**src/rtl/shift_exec_stage_pkg.sv**
```systemverilog
// Shared definitions for the KGP_miniRISC execute-stage shift unit.
// Covers funct codes, shifter drive encodings and skid-buffer occupancy states.
package kgp_defs;

  localparam int unsigned KGP_DATA_W  = 32;
  localparam int unsigned KGP_SHAMT_W = 5;
  localparam int unsigned KGP_REG_W   = 5;

  localparam logic [2:0] F_SHLL  = 3'b000;
  localparam logic [2:0] F_SHRL  = 3'b001;
  localparam logic [2:0] F_SHRA  = 3'b010;
  localparam logic [2:0] F_SHLLV = 3'b100;
  localparam logic [2:0] F_SHRLV = 3'b101;
  localparam logic [2:0] F_SHRAV = 3'b110;

  typedef enum logic {
    DRXN_LEFT  = 1'b0,
    DRXN_RIGHT = 1'b1
  } drxn_e;

  typedef enum logic {
    TYPE_LOGIC = 1'b0,
    TYPE_ARITH = 1'b1
  } shtype_e;

  typedef enum logic [1:0] {
    S_EMPTY = 2'd0,
    S_ONE   = 2'd1,
    S_FULL  = 2'd2
  } state_e;

  // One buffered result: shifted value, destination tag, illegal-op flag
  typedef struct packed {
    logic [KGP_DATA_W-1:0] data;
    logic [KGP_REG_W-1:0]  rd;
    logic                  ill;
  } res_t;

endpackage

```
**src/rtl/shift_exec_stage_if.sv**
```systemverilog
// ID->EX->MEM handshake bundle for the shift execute stage.
// slave is the stage's view; master is the surrounding pipeline's view.
interface shift_exec_stage_if;

  logic                                in_valid;
  logic                                in_ready;
  logic [2:0]                          in_funct;
  logic [kgp_defs::KGP_DATA_W-1:0]     in_rs;
  logic [kgp_defs::KGP_DATA_W-1:0]     in_rt;
  logic [kgp_defs::KGP_SHAMT_W-1:0]    in_shamt;
  logic [kgp_defs::KGP_REG_W-1:0]      in_rd;
  logic                                out_valid;
  logic                                out_ready;
  logic [kgp_defs::KGP_DATA_W-1:0]     out_data;
  logic [kgp_defs::KGP_REG_W-1:0]      out_rd;
  logic                                out_ill;

  modport slave (
    input  in_valid, in_funct, in_rs, in_rt, in_shamt, in_rd, out_ready,
    output in_ready, out_valid, out_data, out_rd, out_ill
  );

  modport master (
    output in_valid, in_funct, in_rs, in_rt, in_shamt, in_rd, out_ready,
    input  in_ready, out_valid, out_data, out_rd, out_ill
  );

endinterface

```
**src/rtl/shift_exec_stage_shifter.sv**
```systemverilog
// Combinational 32-bit barrel shifter: left/right, logical/arithmetic.
// Amount 0 passes A through unchanged in every mode.
module shifter
  import kgp_defs::*;
(
  input  logic [KGP_DATA_W-1:0]  A,
  input  logic [KGP_SHAMT_W-1:0] shamt,
  input  drxn_e                  drxn,
  input  shtype_e                typ,
  output logic [KGP_DATA_W-1:0]  out
);

  always_comb begin
    out = A;
    if (drxn == DRXN_LEFT) begin
      out = A << shamt;
    end else if (typ == TYPE_ARITH) begin
      out = $unsigned($signed(A) >>> shamt);
    end else begin
      out = A >> shamt;
    end
  end

endmodule

```
**src/rtl/shift_exec_stage.sv**
```systemverilog
// Execute-stage shift unit: decodes the shift op, shifts on the accept cycle and
// buffers results in a 2-entry skid (main drives outputs, skid sits behind it).
module shift_exec_stage
  import kgp_defs::*;
#(
  parameter int unsigned DATA_W  = 32,
  parameter int unsigned SHAMT_W = 5
) (
  input  logic               clk,
  input  logic               rst,
  input  logic               flush,
  shift_exec_stage_if.slave  bus
);

  if (DATA_W != 32 || SHAMT_W != 5) begin : g_bad_param
    $error("shift_exec_stage supports only DATA_W=32, SHAMT_W=5");
  end

  state_e             r_state;
  state_e             w_state_nx;
  logic               r_in_ready;
  res_t               r_main;
  res_t               r_skid;
  res_t               w_new;

  logic               w_accept;
  logic               w_drain;
  logic               w_ld_main_in;
  logic               w_ld_main_skid;
  logic               w_ld_skid;

  logic               w_legal;
  drxn_e              w_drxn;
  shtype_e            w_type;
  logic [SHAMT_W-1:0] w_amt;
  logic [DATA_W-1:0]  w_shift_out;
  logic               w_unused_rt;

  assign w_unused_rt = ^bus.in_rt[DATA_W-1:SHAMT_W];

  // funct[2] picks the amount source; funct[1:0] picks the shift kind
  always_comb begin
    w_legal = 1'b1;
    w_drxn  = DRXN_LEFT;
    w_type  = TYPE_LOGIC;
    w_amt   = bus.in_shamt;
    case (bus.in_funct)
      F_SHLL:  ;
      F_SHRL:  w_drxn = DRXN_RIGHT;
      F_SHRA:  begin w_drxn = DRXN_RIGHT; w_type = TYPE_ARITH; end
      F_SHLLV: w_amt = bus.in_rt[SHAMT_W-1:0];
      F_SHRLV: begin w_drxn = DRXN_RIGHT; w_amt = bus.in_rt[SHAMT_W-1:0]; end
      F_SHRAV: begin
        w_drxn = DRXN_RIGHT;
        w_type = TYPE_ARITH;
        w_amt  = bus.in_rt[SHAMT_W-1:0];
      end
      default: w_legal = 1'b0;
    endcase
  end

  shifter u_shifter (
    .A     (bus.in_rs),
    .shamt (w_amt),
    .drxn  (w_drxn),
    .typ   (w_type),
    .out   (w_shift_out)
  );

  always_comb begin
    w_new.data = w_legal ? w_shift_out : '0;
    w_new.rd   = bus.in_rd;
    w_new.ill  = ~w_legal;
  end

  assign bus.out_valid = (r_state != S_EMPTY);
  assign bus.in_ready  = r_in_ready;
  assign bus.out_data  = r_main.data;
  assign bus.out_rd    = r_main.rd;
  assign bus.out_ill   = r_main.ill;

  assign w_accept = bus.in_valid & r_in_ready & ~flush;
  assign w_drain  = bus.out_valid & bus.out_ready;

  always_comb begin
    w_state_nx     = r_state;
    w_ld_main_in   = 1'b0;
    w_ld_main_skid = 1'b0;
    w_ld_skid      = 1'b0;
    case (r_state)
      S_EMPTY: begin
        if (w_accept) begin
          w_state_nx   = S_ONE;
          w_ld_main_in = 1'b1;
        end
      end
      S_ONE: begin
        if (w_accept && !w_drain) begin
          w_state_nx = S_FULL;
          w_ld_skid  = 1'b1;
        end else if (w_accept && w_drain) begin
          w_ld_main_in = 1'b1;
        end else if (w_drain) begin
          w_state_nx = S_EMPTY;
        end
      end
      S_FULL: begin
        if (w_drain) begin
          w_state_nx     = S_ONE;
          w_ld_main_skid = 1'b1;
        end
      end
      default: w_state_nx = S_EMPTY;
    endcase
    if (flush) begin
      w_state_nx     = S_EMPTY;
      w_ld_main_in   = 1'b0;
      w_ld_main_skid = 1'b0;
      w_ld_skid      = 1'b0;
    end
  end

  // in_ready is registered from the next state so it never depends on in_valid
  always_ff @(posedge clk) begin
    if (rst) begin
      r_state    <= S_EMPTY;
      r_in_ready <= 1'b1;
      r_main     <= '0;
      r_skid     <= '0;
    end else begin
      r_state    <= w_state_nx;
      r_in_ready <= (w_state_nx != S_FULL);
      if (w_ld_main_in) begin
        r_main <= w_new;
      end else if (w_ld_main_skid) begin
        r_main <= r_skid;
      end
      if (w_ld_skid) begin
        r_skid <= w_new;
      end
    end
  end

endmodule

```
**src/flat_wrapper.sv**
```systemverilog
// flat-port wrapper written by rule: the top's interface ports become plain ports
module shift_exec_stage_flat import kgp_defs::*;
#(
  parameter int unsigned DATA_W  = 32,
  parameter int unsigned SHAMT_W = 5
)
  (clk, rst, flush, bus_in_valid, bus_in_funct, bus_in_rs, bus_in_rt, bus_in_shamt, bus_in_rd, bus_out_ready, bus_in_ready, bus_out_valid, bus_out_data, bus_out_rd, bus_out_ill);
  shift_exec_stage_if bus_i ();
  input  logic clk;
  input  logic rst;
  input  logic flush;
  input wire logic [$bits(bus_i.in_valid)-1:0] bus_in_valid;
  input wire logic [$bits(bus_i.in_funct)-1:0] bus_in_funct;
  input wire logic [$bits(bus_i.in_rs)-1:0] bus_in_rs;
  input wire logic [$bits(bus_i.in_rt)-1:0] bus_in_rt;
  input wire logic [$bits(bus_i.in_shamt)-1:0] bus_in_shamt;
  input wire logic [$bits(bus_i.in_rd)-1:0] bus_in_rd;
  input wire logic [$bits(bus_i.out_ready)-1:0] bus_out_ready;
  output wire logic [$bits(bus_i.in_ready)-1:0] bus_in_ready;
  output wire logic [$bits(bus_i.out_valid)-1:0] bus_out_valid;
  output wire logic [$bits(bus_i.out_data)-1:0] bus_out_data;
  output wire logic [$bits(bus_i.out_rd)-1:0] bus_out_rd;
  output wire logic [$bits(bus_i.out_ill)-1:0] bus_out_ill;
  assign bus_i.in_valid = bus_in_valid;
  assign bus_i.in_funct = bus_in_funct;
  assign bus_i.in_rs = bus_in_rs;
  assign bus_i.in_rt = bus_in_rt;
  assign bus_i.in_shamt = bus_in_shamt;
  assign bus_i.in_rd = bus_in_rd;
  assign bus_i.out_ready = bus_out_ready;
  assign bus_in_ready = bus_i.in_ready;
  assign bus_out_valid = bus_i.out_valid;
  assign bus_out_data = bus_i.out_data;
  assign bus_out_rd = bus_i.out_rd;
  assign bus_out_ill = bus_i.out_ill;
  shift_exec_stage #(.DATA_W(DATA_W), .SHAMT_W(SHAMT_W)) u_core (.clk(clk), .rst(rst), .flush(flush), .bus(bus_i));
endmodule
```
**config.mk**
```make
export PLATFORM = ihp-sg13g2
export DESIGN_NAME = shift_exec_stage_flat
export DESIGN_NICKNAME = d
export VERILOG_FILES = /design/src/rtl/shift_exec_stage_pkg.sv /design/src/rtl/shift_exec_stage_if.sv /design/src/rtl/shift_exec_stage_shifter.sv /design/src/rtl/shift_exec_stage.sv /design/src/flat_wrapper.sv
export SDC_FILE = /design/constraint.sdc
export NUM_CORES = 1
export LEC_CHECK = 0
export BUFFER_PORTS_ARGS = -buffer_cell sg13g2_buf_4
export CORE_UTILIZATION = 40
export CTS_BUF_LIST = sg13g2_buf_4 sg13g2_buf_8 sg13g2_buf_16
export CTS_CLUSTER_SIZE = 5
export DETAILED_ROUTE_END_ITERATION = 12
export GPL_ROUTABILITY_DRIVEN = 0
export GPL_TIMING_DRIVEN = 0
export MAX_ROUTING_LAYER = Metal4
export PLACE_DENSITY = 0.55
export SLEW_MARGIN = 20
export SYNTH_ARGS = -nofsm -noshare
export SYNTH_HDL_FRONTEND = slang
export SYNTH_SLANG_ARGS = --single-unit
```
**constraint.sdc**
```tcl
create_clock -name clk -period 4.4 [get_ports clk]
set_input_delay 1.1 -clock clk [delete_from_list [all_inputs] [get_ports clk]]
set_output_delay 1.1 -clock clk [all_outputs]
set_load 0.01 [all_outputs]
```
**ihp-sg13g2_excerpts/config.mk**
```make
# From ihp-sg13g2/config.mk (excerpt)
# A value set with ?= is a default, which the design's own settings replace.
export DONT_USE_CELLS += \
sg13g2_lgcp_1 \
sg13g2_sighold \
sg13g2_slgcp_1 \
sg13g2_dfrbp_2
export IO_PLACER_V ?= Metal2
export IO_PLACER_H ?= Metal3
export MIN_ROUTING_LAYER    ?= Metal2
export MAX_ROUTING_LAYER    ?= Metal5
```
**ihp-sg13g2_excerpts/tech.lef**
```lef
# From ihp-sg13g2/lef/sg13g2_tech.lef (excerpt)
LAYER Metal2
  TYPE ROUTING ;
  DIRECTION VERTICAL ;
  PITCH 0.48 ;
  WIDTH 0.20 ;
END Metal2
LAYER Metal3
  TYPE ROUTING ;
  DIRECTION HORIZONTAL ;
  PITCH 0.42 ;
  WIDTH 0.20 ;
END Metal3
LAYER Metal4
  TYPE ROUTING ;
  DIRECTION VERTICAL ;
  PITCH 0.48 ;
  WIDTH 0.20 ;
END Metal4
LAYER Metal5
  TYPE ROUTING ;
  DIRECTION HORIZONTAL ;
  PITCH 0.42 ;
  WIDTH 0.20 ;
END Metal5
# From ihp-sg13g2/lef/sg13g2_stdcell.lef (excerpt)
SITE CoreSite
  CLASS CORE ;
  SIZE 0.48 BY 3.78 ;
END CoreSite
```
**ihp-sg13g2_excerpts/setRC.tcl**
```tcl
# From ihp-sg13g2/setRC.tcl (excerpt)
# Resistance in kohm and capacitance in pF, per um of wire. Final timing uses extracted values instead.
set_layer_rc -layer Metal2 -resistance 2.53519E-03 -capacitance 1.69121E-04
set_layer_rc -layer Metal3 -resistance 1.54329E-03 -capacitance 1.82832E-04
set_layer_rc -layer Metal4 -resistance 6.31424E-04 -capacitance 1.66454E-04
set_layer_rc -layer Metal5 -resistance 6.84051E-04 -capacitance 8.57431E-05
set_wire_rc -signal -resistance 2.07259E-03 -capacitance 1.73072E-04
set_wire_rc -clock -resistance 2.48603E-03 -capacitance 1.44812E-04
```
**ihp-sg13g2_excerpts/cells.lib**
```liberty
/* Parts of the Liberty data used for synthesis and timing (excerpt, values as in the source).
   Cells: for some kinds of gate, the type with the most total area after synthesis of run 1. It
   also covers part of the worst setup path after synthesis of run 1. Some of that path's arcs have
   their delay table, with only the index points near the path's slews and loads. Of an arc's
   conditions, only those that set its delay on the path are kept. Further tables are examples, with
   their first few index points only. Other cells, attributes and tables are omitted. */
/* ihp-sg13g2/lib/sg13g2_stdcell_typ_1p20V_25C.lib */
library (sg13g2_stdcell_typ_1p20V_25C) {
  delay_model : table_lookup;
  capacitive_load_unit (1,pf);
  leakage_power_unit : "1pW";
  time_unit : "1ns";
  voltage_unit : "1V";
  nom_temperature : 25;
  nom_voltage : 1.2;
  operating_conditions (sg13g2_stdcell_typ_1p20V_25C) {
    process : 1;
    temperature : 25;
    voltage : 1.2;
  }
  lu_table_template (TIMING_DELAY_7x7ds1) {
    variable_1 : input_net_transition;
    variable_2 : total_output_net_capacitance;
  }
  power_lut_template (passive_POWER_7x1ds1) {
    variable_1 : input_transition_time;
  }
  cell (sg13g2_a221oi_1) {
    area : 14.5152;
    pin (Y) {
      direction : "output";
      function : "!((A1*A2)+(B1*B2)+C1)";
      timing () {
        related_pin : "A2";
        timing_sense : negative_unate;
        timing_type : combinational;
        when : "(A1 * B1 * !B2 * !C1)";
        cell_rise (TIMING_DELAY_7x7ds1) {
          index_1 ("0.0186, 0.0966");
          index_2 ("0.001, 0.0234, 0.039");
          values ( \
            "0.118621, 0.318279, 0.455509", \
            "0.148888, 0.349803, 0.48724" \
          );
        }
      }
    }
    pin (A1) {
      direction : "input";
      capacitance : 0.00296655;
    }
    pin (A2) {
      direction : "input";
      capacitance : 0.00300247;
    }
    pin (B1) {
      direction : "input";
      capacitance : 0.00292453;
    }
    pin (B2) {
      direction : "input";
      capacitance : 0.00302059;
    }
    pin (C1) {
      direction : "input";
      capacitance : 0.0028559;
    }
  }
  cell (sg13g2_and2_1) {
    area : 9.072;
    pin (X) {
      direction : "output";
      function : "(A*B)";
      timing () {
        related_pin : "B";
        timing_sense : positive_unate;
        timing_type : combinational;
        cell_rise (TIMING_DELAY_7x7ds1) {
          index_1 ("0.0186, 0.0966, 0.174");
          index_2 ("0.001, 0.0234");
          values ( \
            "0.0708644, 0.139707", \
            "0.101782, 0.171414", \
            "0.12286, 0.19369" \
          );
        }
      }
    }
    pin (A) {
      direction : "input";
      capacitance : 0.00254256;
    }
    pin (B) {
      direction : "input";
      capacitance : 0.00253612;
    }
  }
  cell (sg13g2_buf_8) {
    area : 23.5872;
    pin (X) {
      direction : "output";
      function : "A";
      timing () {
        related_pin : "A";
        timing_sense : positive_unate;
        timing_type : combinational;
        cell_fall (TIMING_DELAY_7x7ds1) {
          index_1 ("0.0186, 0.0966, 0.174");
          index_2 ("0.001, 0.1872");
          values ( \
            "0.0630408, 0.128584", \
            "0.100198, 0.166951", \
            "0.124937, 0.193854" \
          );
        }
      }
    }
    pin (A) {
      direction : "input";
      capacitance : 0.00856578;
    }
  }
  cell (sg13g2_dfrbpq_1) {
    area : 48.9888;
    cell_leakage_power : 510.516;
    pin (Q) {
      direction : "output";
      function : "IQ";
    }
    pin (CLK) {
      direction : "input";
      capacitance : 0.00276968;
      internal_power () {
        rise_power (passive_POWER_7x1ds1) {
          index_1 ("0.0186, 0.0966");
          values ( \
            "0.0110468, 0.0106605" \
          );
        }
      }
    }
    pin (D) {
      direction : "input";
      capacitance : 0.00141962;
    }
    pin (RESET_B) {
      direction : "input";
      capacitance : 0.00508666;
    }
    ff (IQ,IQN) {
      clear : "RESET_B'";
      clocked_on : "CLK";
      next_state : "D";
    }
  }
  cell (sg13g2_mux4_1) {
    area : 38.1024;
    cell_leakage_power : 464.975;
    pin (X) {
      direction : "output";
      function : "(A0*(!S0*!S1))+(A1*(S0*!S1))+(A2*(!S0*S1))+(A3*(S0*S1))";
      timing () {
        related_pin : "A2";
        timing_sense : positive_unate;
        timing_type : combinational;
        cell_fall (TIMING_DELAY_7x7ds1) {
          index_1 ("0.0186, 0.0966");
          index_2 ("0.001, 0.0234, 0.039");
          values ( \
            "0.169884, 0.250933, 0.290518", \
            "0.201829, 0.282889, 0.322916" \
          );
        }
      }
    }
    pin (A0) {
      direction : "input";
      capacitance : 0.0027824;
    }
    pin (A1) {
      direction : "input";
      capacitance : 0.00275974;
    }
    pin (A2) {
      direction : "input";
      capacitance : 0.00278105;
    }
    pin (A3) {
      direction : "input";
      capacitance : 0.00284281;
    }
    pin (S0) {
      direction : "input";
      capacitance : 0.00824878;
    }
    pin (S1) {
      direction : "input";
      capacitance : 0.00501805;
    }
  }
  cell (sg13g2_nor2_1) {
    area : 7.2576;
    pin (Y) {
      direction : "output";
      function : "!(A+B)";
      timing () {
        related_pin : "B";
        timing_sense : negative_unate;
        timing_type : combinational;
        cell_fall (TIMING_DELAY_7x7ds1) {
          index_1 ("0.0186, 0.0966");
          index_2 ("0.001, 0.0234");
          values ( \
            "0.0219387, 0.0737406", \
            "0.0431965, 0.119781" \
          );
        }
      }
    }
    pin (A) {
      direction : "input";
      capacitance : 0.00304068;
    }
    pin (B) {
      direction : "input";
      capacitance : 0.00291906;
    }
  }
  cell (sg13g2_o21ai_1) {
    area : 9.072;
    cell_leakage_power : 126.64;
    pin (Y) {
      direction : "output";
      function : "!((A1+A2)*B1)";
    }
    pin (A1) {
      direction : "input";
      capacitance : 0.00337155;
    }
    pin (A2) {
      direction : "input";
      capacitance : 0.0033406;
    }
    pin (B1) {
      direction : "input";
      capacitance : 0.00320963;
    }
  }
  cell (sg13g2_or4_1) {
    area : 14.5152;
    pin (X) {
      direction : "output";
      function : "(A+B+C+D)";
      timing () {
        related_pin : "D";
        timing_sense : positive_unate;
        timing_type : combinational;
        cell_rise (TIMING_DELAY_7x7ds1) {
          index_1 ("0.0966, 0.174, 0.3294");
          index_2 ("0.001, 0.0234");
          values ( \
            "0.0945454, 0.161884", \
            "0.11793, 0.186683", \
            "0.150864, 0.222901" \
          );
        }
      }
    }
    pin (A) {
      direction : "input";
      capacitance : 0.00258785;
    }
    pin (B) {
      direction : "input";
      capacitance : 0.00249715;
    }
    pin (C) {
      direction : "input";
      capacitance : 0.00246439;
    }
    pin (D) {
      direction : "input";
      capacitance : 0.00238229;
    }
  }
}
```
== After elaboration in Yosys (flattened, before gate mapping) ==
Cells that the tools add are included.
Operators by class
  equality and inequality tests: 8
  shifts and indexed selects: 3
  muxes and demuxes: 27
  bitwise operators: 5
  reductions and logical operators: 11
Operators by type and width (number)
  $mux 32: 3
  $mux 38: 2
  $shl 32x5->32: 1
  $shr 32x5->32: 1
  $sshr 32x5->32: 1
  $mux 1: 13
  $mux 2: 6
  $eq 3x3->1 const B: 3
  $pmux 2 s3: 1
  $reduce_or 6->1: 1
  $mux 5: 1
  $reduce_bool 2->1: 2
  $reduce_or 4->1: 1
  $and 1x1->1: 3
  $eq 3x1->1 const B: 1
  $eq 3x2->1 const B: 1
  $logic_not 3->1: 1
  $reduce_or 3->1: 1
  $eq 2x1->1 const B: 1
  $eq 2x2->1 const B: 1
  $logic_and 1x1->1: 2
  $logic_not 2->1: 1
  $ne 2x2->1 const B: 1
  $not 1->1: 2
  other kinds (3): 3
Word-level totals
  bits in registers: 79
  bits of input ports: 82
  output and inout port bits: 40
  logic and storage cells: 62

== Depth between registers and ports, before layout ==
Gate-level depths: netlist of run 1.
  depth in word-level cells: 8
  mapped depth: 15
  depth with buffers taken out: 9

== Hierarchy ==
Synthesis of run 1 repeated with hierarchy kept, for this count alone.
Unflattened totals
  cells, all modules: 1013
  area, all modules: 15039.9 um^2
By module, submodules not included
  shift_exec_stage: times used 1, cells each 491, area an instance 7691.2 um^2, seq. area each 3870.1 um^2
  shifter: times used 1, cells each 522, area an instance 7348.7 um^2, seq. area each 0.0 um^2

== Worst setup path before layout of run 1 ==
OpenSTA, ideal clock, no wires.
  path type: input to register
  from: input bus_in_rt[1]
  to: register u_core.r_main, in the netlist u_core.bus.out_data[2]
  setup time: 0.138 ns
  arrival: 2.507 ns
  required time: 4.262 ns
  setup slack: 1.754 ns
  stages: 14
  path buffers: 5
  path through: buf_4 > and2_1 > buf_4 > and2_1 > buf_4 > nor2_1 > buf_8 > buf_8 > a21o_1 > mux4_1 > a221oi_1 > or4_1 > nor2_1 > nor4_1
On the way
  word-level cells in the longest chain between the ends: 6
  elaborated cells between the ends (all ways): 8
  those cells by class: 3 x shift; 5 x mux
Ends and longest elaborated chain
  from (decl): RTL line flat_wrapper.sv:15  | input wire logic [$bits(bus_i.in_rt)-1:0] bus_in_rt;
  $mux 5 *: RTL line shift_exec_stage.sv:47  | case (bus.in_funct)
  $shr 32x5->32 / $sshr 32x5->32 (equally long branches): RTL line shift_exec_stage_shifter.sv:20, shift_exec_stage_shifter.sv:18
  $mux 32: RTL line shift_exec_stage_shifter.sv:17  | end else if (typ == TYPE_ARITH) begin
  $mux 32 *: RTL line shift_exec_stage_shifter.sv:15  | if (drxn == DRXN_LEFT) begin
  $mux 32 *: RTL line shift_exec_stage.sv:71  | w_new.data = w_legal ? w_shift_out : '0;
  $mux 38 *: RTL line shift_exec_stage.sv:133  | if (w_ld_main_in) begin
  to (signal assigned): RTL line shift_exec_stage.sv:134  | r_main <= w_new;
  to (signal assigned): RTL line shift_exec_stage.sv:136  | r_main <= r_skid;
  to (decl): RTL line shift_exec_stage.sv:22  | res_t r_main;
Every way passes the cells marked *; elsewhere a longest branch is shown, timed or not.
A chain may end at the register's enable or synchronous reset.

== Worst setup path in the final report of run 1 ==
  from: input bus_in_funct[1]
  to: register u_core.r_main, in the netlist u_core.bus.out_data[25]
On the way
  word-level cells in the longest chain between the ends: 8
  elaborated cells between the ends (all ways): 21
  those cells by class: 5 x eq/ne; 3 x shift; 8 x mux; 5 x reduce/logical
Ends and longest elaborated chain
  from (decl): RTL line flat_wrapper.sv:13  | input wire logic [$bits(bus_i.in_funct)-1:0] bus_in_funct;
  $eq 3x3->1: RTL line shift_exec_stage.sv:47
  $reduce_or 3->1 (no line)
  $mux 5: RTL line shift_exec_stage.sv:47
  $shr 32x5->32 / $sshr 32x5->32 (equally long branches): RTL line shift_exec_stage_shifter.sv:20, shift_exec_stage_shifter.sv:18
  $mux 32: RTL line shift_exec_stage_shifter.sv:17
  $mux 32: RTL line shift_exec_stage_shifter.sv:15
  $mux 32 *: RTL line shift_exec_stage.sv:71
  $mux 38 *: RTL line shift_exec_stage.sv:133
Marked as above.

== Cells and area after synthesis of run 1, for the excerpt's cell types ==
Instances and area
  dfrbpq_1: number 79, area 3870.1 um^2
  mux4_1: number 55, area 2095.6 um^2
  o21ai_1: number 115, area 1043.3 um^2
  nor2_1: number 106, area 769.3 um^2
  a221oi_1: number 44, area 638.7 um^2
  buf_8: number 13, area 306.6 um^2
  and2_1: number 29, area 263.1 um^2
  or4_1: number 2, area 29.0 um^2
  other types (26): number 681, area 6807.9 um^2
  all cells: number 1124, area 15823.7 um^2

== Worst setup path after synthesis of run 1, arc by arc ==
OpenSTA, ideal clock, no wires.
Start of the path
  path type: input to register
  arrival at the input port: 1.1000 ns
Arcs
  buf_4: pins A -> X, edge in and out rise -> rise, slew at the input 0.0000 ns, output load 0.0256 pF, cell delay 0.0809 ns, output arrival 1.1809 ns
  and2_1: pins B -> X, edge in and out rise -> rise, slew at the input 0.0418 ns, output load 0.0039 pF, cell delay 0.0889 ns, output arrival 1.2698 ns
  buf_4: pins A -> X, edge in and out rise -> rise, slew at the input 0.0303 ns, output load 0.0209 pF, cell delay 0.0934 ns, output arrival 1.3632 ns
  and2_1: pins B -> X, edge in and out rise -> rise, slew at the input 0.0385 ns, output load 0.0039 pF, cell delay 0.0876 ns, output arrival 1.4508 ns
  buf_4: pins A -> X, edge in and out rise -> rise, slew at the input 0.0307 ns, output load 0.0185 pF, cell delay 0.0917 ns, output arrival 1.5424 ns
  nor2_1: pins A -> Y, edge in and out rise -> fall, slew at the input 0.0362 ns, output load 0.0084 pF, cell delay 0.0497 ns, output arrival 1.5921 ns
  buf_8: pins A -> X, edge in and out fall -> fall, slew at the input 0.0490 ns, output load 0.0479 pF, cell delay 0.0941 ns, output arrival 1.6862 ns
  buf_8: pins A -> X, edge in and out fall -> fall, slew at the input 0.0342 ns, output load 0.0594 pF, cell delay 0.0911 ns, output arrival 1.7773 ns
  a21o_1: pins A2 -> X, edge in and out fall -> fall, slew at the input 0.0380 ns, output load 0.0027 pF, cell delay 0.1133 ns, output arrival 1.8907 ns
  mux4_1: pins A2 -> X, edge in and out fall -> fall, slew at the input 0.0276 ns, output load 0.0091 pF, cell delay 0.2027 ns, output arrival 2.0934 ns
  a221oi_1: pins A2 -> Y, edge in and out fall -> rise, slew at the input 0.0571 ns, output load 0.0025 pF, cell delay 0.1468 ns, output arrival 2.2402 ns
  or4_1: pins D -> X, edge in and out rise -> rise, slew at the input 0.1019 ns, output load 0.0060 pF, cell delay 0.1112 ns, output arrival 2.3514 ns
  nor2_1: pins B -> Y, edge in and out rise -> fall, slew at the input 0.0384 ns, output load 0.0030 pF, cell delay 0.0326 ns, output arrival 2.3840 ns
  nor4_1: pins B -> Y, edge in and out fall -> rise, slew at the input 0.0413 ns, output load 0.0014 pF, cell delay 0.1232 ns, output arrival 2.5071 ns
End of the path
  arrival: 2.5071 ns
  required time: 4.2615 ns
  setup slack: 1.7544 ns

==> results of run 1 <==
## per-layer routing
metal   part of all wire (%)  routed length, um  track usage [%]  vias up
Metal1                     -                  -                -     4672
Metal2                    44              24300             31.1     4934
Metal3                    48              26400             22.6      601
Metal4                   8.5               4730            0.494        0
Metal5                     0                  0                -        -
## cell type report
| type | count | share of cell area (%) |
|---|---|---|
| Multi-Input combinational cell | 869 | 54.6 |
| Inverter | 28 | 0.811 |
| Clock buffer | 17 | 3.99 |
| Timing Repair Buffer | 170 | 8.80 |
| Buffer | 147 | 8.11 |
| Clock inverter | 1 | 0.0290 |
| Tie cell | 79 | 3.05 |
| Sequential cell | 79 | 20.6 |
## placed cells by master (no fill, tap or decap), types with 41 or more instances in the layout
cell,count
buf_1,194
nand2_1,117
o21ai_1,115
nor2_1,106
a21oi_1,99
buf_4,79
dfrbpq_1,79
tiehi,79
mux2_1,60
mux4_1,55
a221oi_1,44
nor3_1,41
## worst max-delay path, cell delays in order
cell and delay (ns):
buf_4 0.06, buf_8 0.07, buf_1 0.20, nand2_2 0.12, buf_8 0.10, buf_1 0.23
nand2_2 0.16, buf_1 0.20, nand2_2 0.07, buf_8 0.10, buf_16 0.08, buf_1 0.31
buf_4 0.21, buf_1 0.25, a21oi_1 0.13, a22oi_1 0.22, inv_1 0.07, a221oi_1 0.20
nand3_1 0.21, a21o_1 0.16
## path summary, 6_finish.rpt
kind                                   from                                   end  slack (ns)  cells after the start
min reg2reg  u_core.r_skid[30]$_SDFFE_PP0P_        u_core.r_skid[30]$_SDFFE_PP0P_        0.29                      2
min          u_core.r_skid[30]$_SDFFE_PP0P_        u_core.r_skid[30]$_SDFFE_PP0P_        0.29                      2
max                         bus_in_funct[1]  u_core.bus.out_data[25]$_SDFFE_PP0P_        0.32                     20
max reg2reg  u_core.bus.in_ready$_SDFF_PP1_  u_core.bus.out_data[12]$_SDFFE_PP0P_        2.42                     11
## state kept, by name, summed over array words and instances, names as in the netlist
name,count
u_core.bus.out_rd,5
u_core.bus.in_ready,1
u_core.r_state,2
u_core.r_skid,38
u_core.bus.out_ill,1
u_core.bus.out_data,32
## where the power goes
part / internal, mW / switching, mW / total [mW]
Combinational: 0.318 / 0.457 / 0.775
Clock: 0.544 / 0.237 / 0.783
Sequential: 0.992 / 0.00601 / 0.998
## cell families after synthesis
kind of cell / count (synthesis) / share of synthesized area (%)
multiplexers: 115 / 20.1
buffers and inverters: 175 / 10.6
XOR/XNOR: 1 / 0.0917
AO/OA/AOI/OAI: 325 / 21.3
other: 1 / 0.0459
flip-flops: 79 / 24.5
AND/OR/NAND/NOR: 428 / 23.4
==> impl_results.md, run 1 <==
* Status: complete, but fails checks
* Failing checks: max-fanout violations
* Cts hold-fix bufs at 0
* I/O pin total at 122
* Die footprint at 0.0547 mm^2
* Main flop type after synthesis: dfrbpq_1
* Height of the chip at roughly 230 um
* Post-route DRC at 0
* Worst IR drop on VDD at approximately 2.5 mV
* Port buffer count at a little under 60
* Final hold violation count at 0
* Placeable Area at 0.0390 mm^2
* CP Max Fanout at 8
* Max-slew violation count at 0
* Area leader, netlist: dfrbpq_1
* Area of the multi-input gates at around 0.010 mm^2
* Clock Tree Root: buf_8
* Critical Path RT at between 4 and 5 ns
* Rows at 52
* Post-layout minimum cycle time at ~4.1 ns
* Avg Synthesized Cell Area at 14.1 um^2
* Hold crit path type: reg2reg
* TritonCTS clock tree: built
* H-tree depth at 4
* Final ANT Viol Nets at 0
* # diodes at 0
* Clk slew on worst S/H paths at around 0.03 ns
* Vias at around 10000
* Largest net degree at the start of global routing at 17
* Clock sink count at between 70 and 80
* CP Capture Type: flip-flop
* Netlist cell types at 34
* Post-DP HPWL at 46.0 mm
* Max Cap Violations at 0
* Area of the mapped netlist at around 0.016 mm^2
* TAP cells at 0
* CP startpoint kind: input port
* Drt first pass iters at 5
* Worst-case clock buffer depth at 2
* Post-synthesis sequential area ratio at around a quarter
* CTS Buf Count at 17
* Placed cell count at roughly 1400
* Top-count cell post-synth: nand2_1
* Gates resized, CTS repair at 0
* Final worst path period share at between 90% and 100%
* Measured slew at the worst slew-check pin at between 0.5 and 0.6 ns
* WP data arrival at 4.26 ns
* Die X at about 230 um
* Setup ws final at roughly 0.32 ns
* Tot GR Track Use at a little under a fifth
* Final wirelength at roughly 55 mm
* Util after Layout at ~48%
* First-pass GRT wire length at roughly 81 mm
* P per Cell Area at 136 mW/mm^2
* #FFs+latches synth at slightly below 80
* Share of layout cells above drive strength 1 at between 10% and 20%
* Design area at between 0.015 and 0.02 mm^2
* DR iter-0 viols at around 1000
* Synth top cells by count: 117 x nand2_1, 115 x o21ai_1, 106 x nor2_1
* Register area at 0.00387 mm^2
* Sum Neg Setup Slack at 0 ns
* Setup bufs post-CTS at 0
* Fill count at 2418
* DR vias/cell at ~7.3
* Post-Synthesis Cells at 1124
* Antenna violations before repair at 0
* Post-DP Area at ~0.018 mm^2
* Synth Warn # at 1
* Crit Path Class: in2reg
* Post-route insts no fill at 1390
* Syn-to-layout area delta at 18.8%
* Worst slew margin at between 70% and 80%
* DP Worst Slack at 0.127 ns
* Gr ovfl total at 0
* Top cells by area, synth: dfrbpq_1 24%, mux4_1 13%, mux2_1 6.9%
* Wire length per cell at about 40 um
* Vias in the first global route at about 10000
* RSZ-0062 raised after global routing: false
* Max-fanout violation count at 1
* Nets at between 1000 and 1500
* Total power at around 2.6 mW
* Clock Latency Late Sink at around 0.30 ns
* Top-area cell type share of the netlist area at around a quarter
* Endpoints failing setup at 0
* Starting density of the core at between 40% and 50%
* Setup Skew at 0.00887 ns
* Tightest hold margin at 0.288 ns
* Fmax at approximately 250 MHz
* Leak at 1350 nW
No activity file was read; power rests on OpenSTA's default activity.
==> run 2: changes to the inputs <==
Settings changed: CTS_BUF_LIST sg13g2_buf_4 sg13g2_buf_8 sg13g2_buf_16 to not set, PLACE_DENSITY 0.55 to not set, RECOVER_POWER set to 50.
==> impl_results.md, run 2 (synthesis gave the netlist of run 1 again) <==
* Util after Layout at approximately 48%
* Largest register FFs at 38
* Post-DP HPWL at around 43 mm
* Die X at 234 um
* I/O pin total at 122
* Port buffer count at between 50 and 60
* Cts hold-fix bufs at 0
* Top cell by count, worst path: buf_1
* Critical path, cell by cell: buf_4 -> buf_8 -> buf_1 -> nand2_1 -> buf_1 -> buf_1 -> buf_8 -> buf_1 -> nand3_1 -> nand2_1 -> buf_2 -> buf_1 -> buf_2 -> buf_1 -> buf_2 -> buf_1 -> a21oi_1 -> o21ai_1 -> nor2_1 -> nor4_1
* Final worst path period share at about nine tenths
* Max-fanout violation count at 1
* Endpoints failing setup at 0
* Max Cap Violations at 0
* Gr ovfl total at 0
* Tightest hold margin at 0.282 ns
* Routed wl Metal3 at around 24 mm
* Worst IR drop on VDD at roughly 4.3 mV
* Post-route DRC at 0
* DR vias/cell at 7.52
* Register area at 0.00387 mm^2
* Final wirelength at around 53 mm
* Critical path buffers and inverters at 13
* Share of layout cells above drive strength 1 at under 10%
* Critical path's slowest cell: buf_1
* CP Max Fanout at 8
* Fill count at 2396
* Die footprint at between 0.05 and 0.06 mm^2
* WP data arrival at about 4.2 ns
* Worst slew margin at a little under 80%
* Placeable Area at 0.0390 mm^2
* Vias in the first global route at 10200
* Tot GR Track Use at 17.4%
* Status: complete, but fails checks
* Clock Tree Root: buf_8
* Metal2 wire length at 22.9 mm
* CP startpoint kind: input port
* Measured slew at the worst slew-check pin at around 0.52 ns
* Wire length per cell at ~38 um
* Metal4 WL at between 5 and 6 mm
* Total power at 2.54 mW
* DR iter-0 viols at between 1000 and 1500
* # diodes at 0
* Largest net degree at the start of global routing at 17
* Syn-to-layout area delta at 17.9%
* Setup bufs post-CTS at 0
* Failing checks: max-fanout violations
* Drt first pass iters at 5
* Clock sink count at 79
* Height of the chip at 234 um
* Delay-heaviest family, CP: buffers and inverters
* Antenna violations before repair at 0
* RSZ-0062 raised after global routing: false
* Starting density of the core at between 40% and 50%
* H-tree depth at 4
* Setup Skew at slightly above 0.005 ns
* TritonCTS clock tree: built
* CTS Buf Count at 17
* Crit Path Class: in2reg
* Most frequent cells in the layout: 213 x buf_1, 119 x nand2_1, 115 x o21ai_1
* P per Cell Area at roughly 140 mW/mm^2
* Hold crit path type: reg2reg
* Vias at roughly 10000
* Post-layout minimum cycle time at between 4 and 5 ns
* Max-slew violation count at 0
* Largest Register: u_core.r_skid
* Final ANT Viol Nets at 0
* Sum Neg Setup Slack at 0 ns
* Final hold violation count at 0
* Clock Latency Late Sink at 0.29 ns
* Leak at between 1000 and 1500 nW
* Area of the multi-input gates at 0.0103 mm^2
* Nets at roughly 1500
* Slowest stage delay, CP at ~0.26 ns
* Rows at 52
* Commonest non-fill, non-tap cell in the layout: buf_1
* Clk slew on worst S/H paths at about 0.03 ns
* Critical Path RT at ~4.6 ns
* Fmax at between 200 and 250 MHz
* TAP cells at 0
* CP Capture Type: flip-flop
* Worst-case clock buffer depth at 2
* First-pass GRT wire length at approximately 78 mm
* Gates resized, CTS repair at 0
[run 2: cell types whose count changed in the layout (fill, tap and decap cells not counted), sizes merged]
cell | before | now
buf | 334 | 310
dlygate4sd2 | 0 | 24
[run 2: area by class of cell]
class,instances,area share (%)
Multi-Input combinational cell,869,55.0
Clock buffer,17,4.02
Tie cell,79,3.07
Sequential cell,79,20.7
Timing Repair Buffer,170,8.21
Inverter,28,0.817
Clock inverter,1,0.0292
Buffer,147,8.07
[run 2: where the power goes]
part / internal [mW] / switching, mW
Combinational: 0.312 / 0.451
Sequential: 0.992 / 0.00521
Clock: 0.544 / 0.236
[run 2: stage by stage]
step                area (um^2)  setup slack [ns]  instances
floorplan                 16400              1.75       1202
global placement          17200              1.29       1260
detailed placement        18000             0.240       1372
CTS                       18800             0.555       1390
global route              18700             0.180       1390
finish                    18700             0.354       1390
[run 2: final timing paths]
| kind | start | endpoint | slack [ns] | depth (start not counted) |
|---|---|---|---|---|
| setup / recovery | bus_in_funct[1] | u_core.bus.out_data[8]$_SDFFE_PP0P_ | 0.35 | 20 |
| setup reg to reg | u_core.bus.in_ready$_SDFF_PP1_ | u_core.bus.out_data[22]$_SDFFE_PP0P_ | 2.48 | 10 |
| hold reg to reg | u_core.r_skid[29]$_SDFFE_PP0P_ | u_core.r_skid[29]$_SDFFE_PP0P_ | 0.28 | 2 |
| hold / removal | u_core.r_skid[29]$_SDFFE_PP0P_ | u_core.r_skid[29]$_SDFFE_PP0P_ | 0.28 | 2 |
[run 2: routing by layer]
layer   GRT usage [%]  share of wire, %  up-vias
Metal1              -                 -     4682
Metal2           30.1                43     4929
Metal3           20.3                46      836
Metal4           1.05                11        0
Metal5              -                 0        -
[run 2: worst min-delay path, cell delays in order, from the launching register on]
cell	delay (ns)
dfrbpq_1	0.17
nand2_1	0.03
o21ai_1	0.04
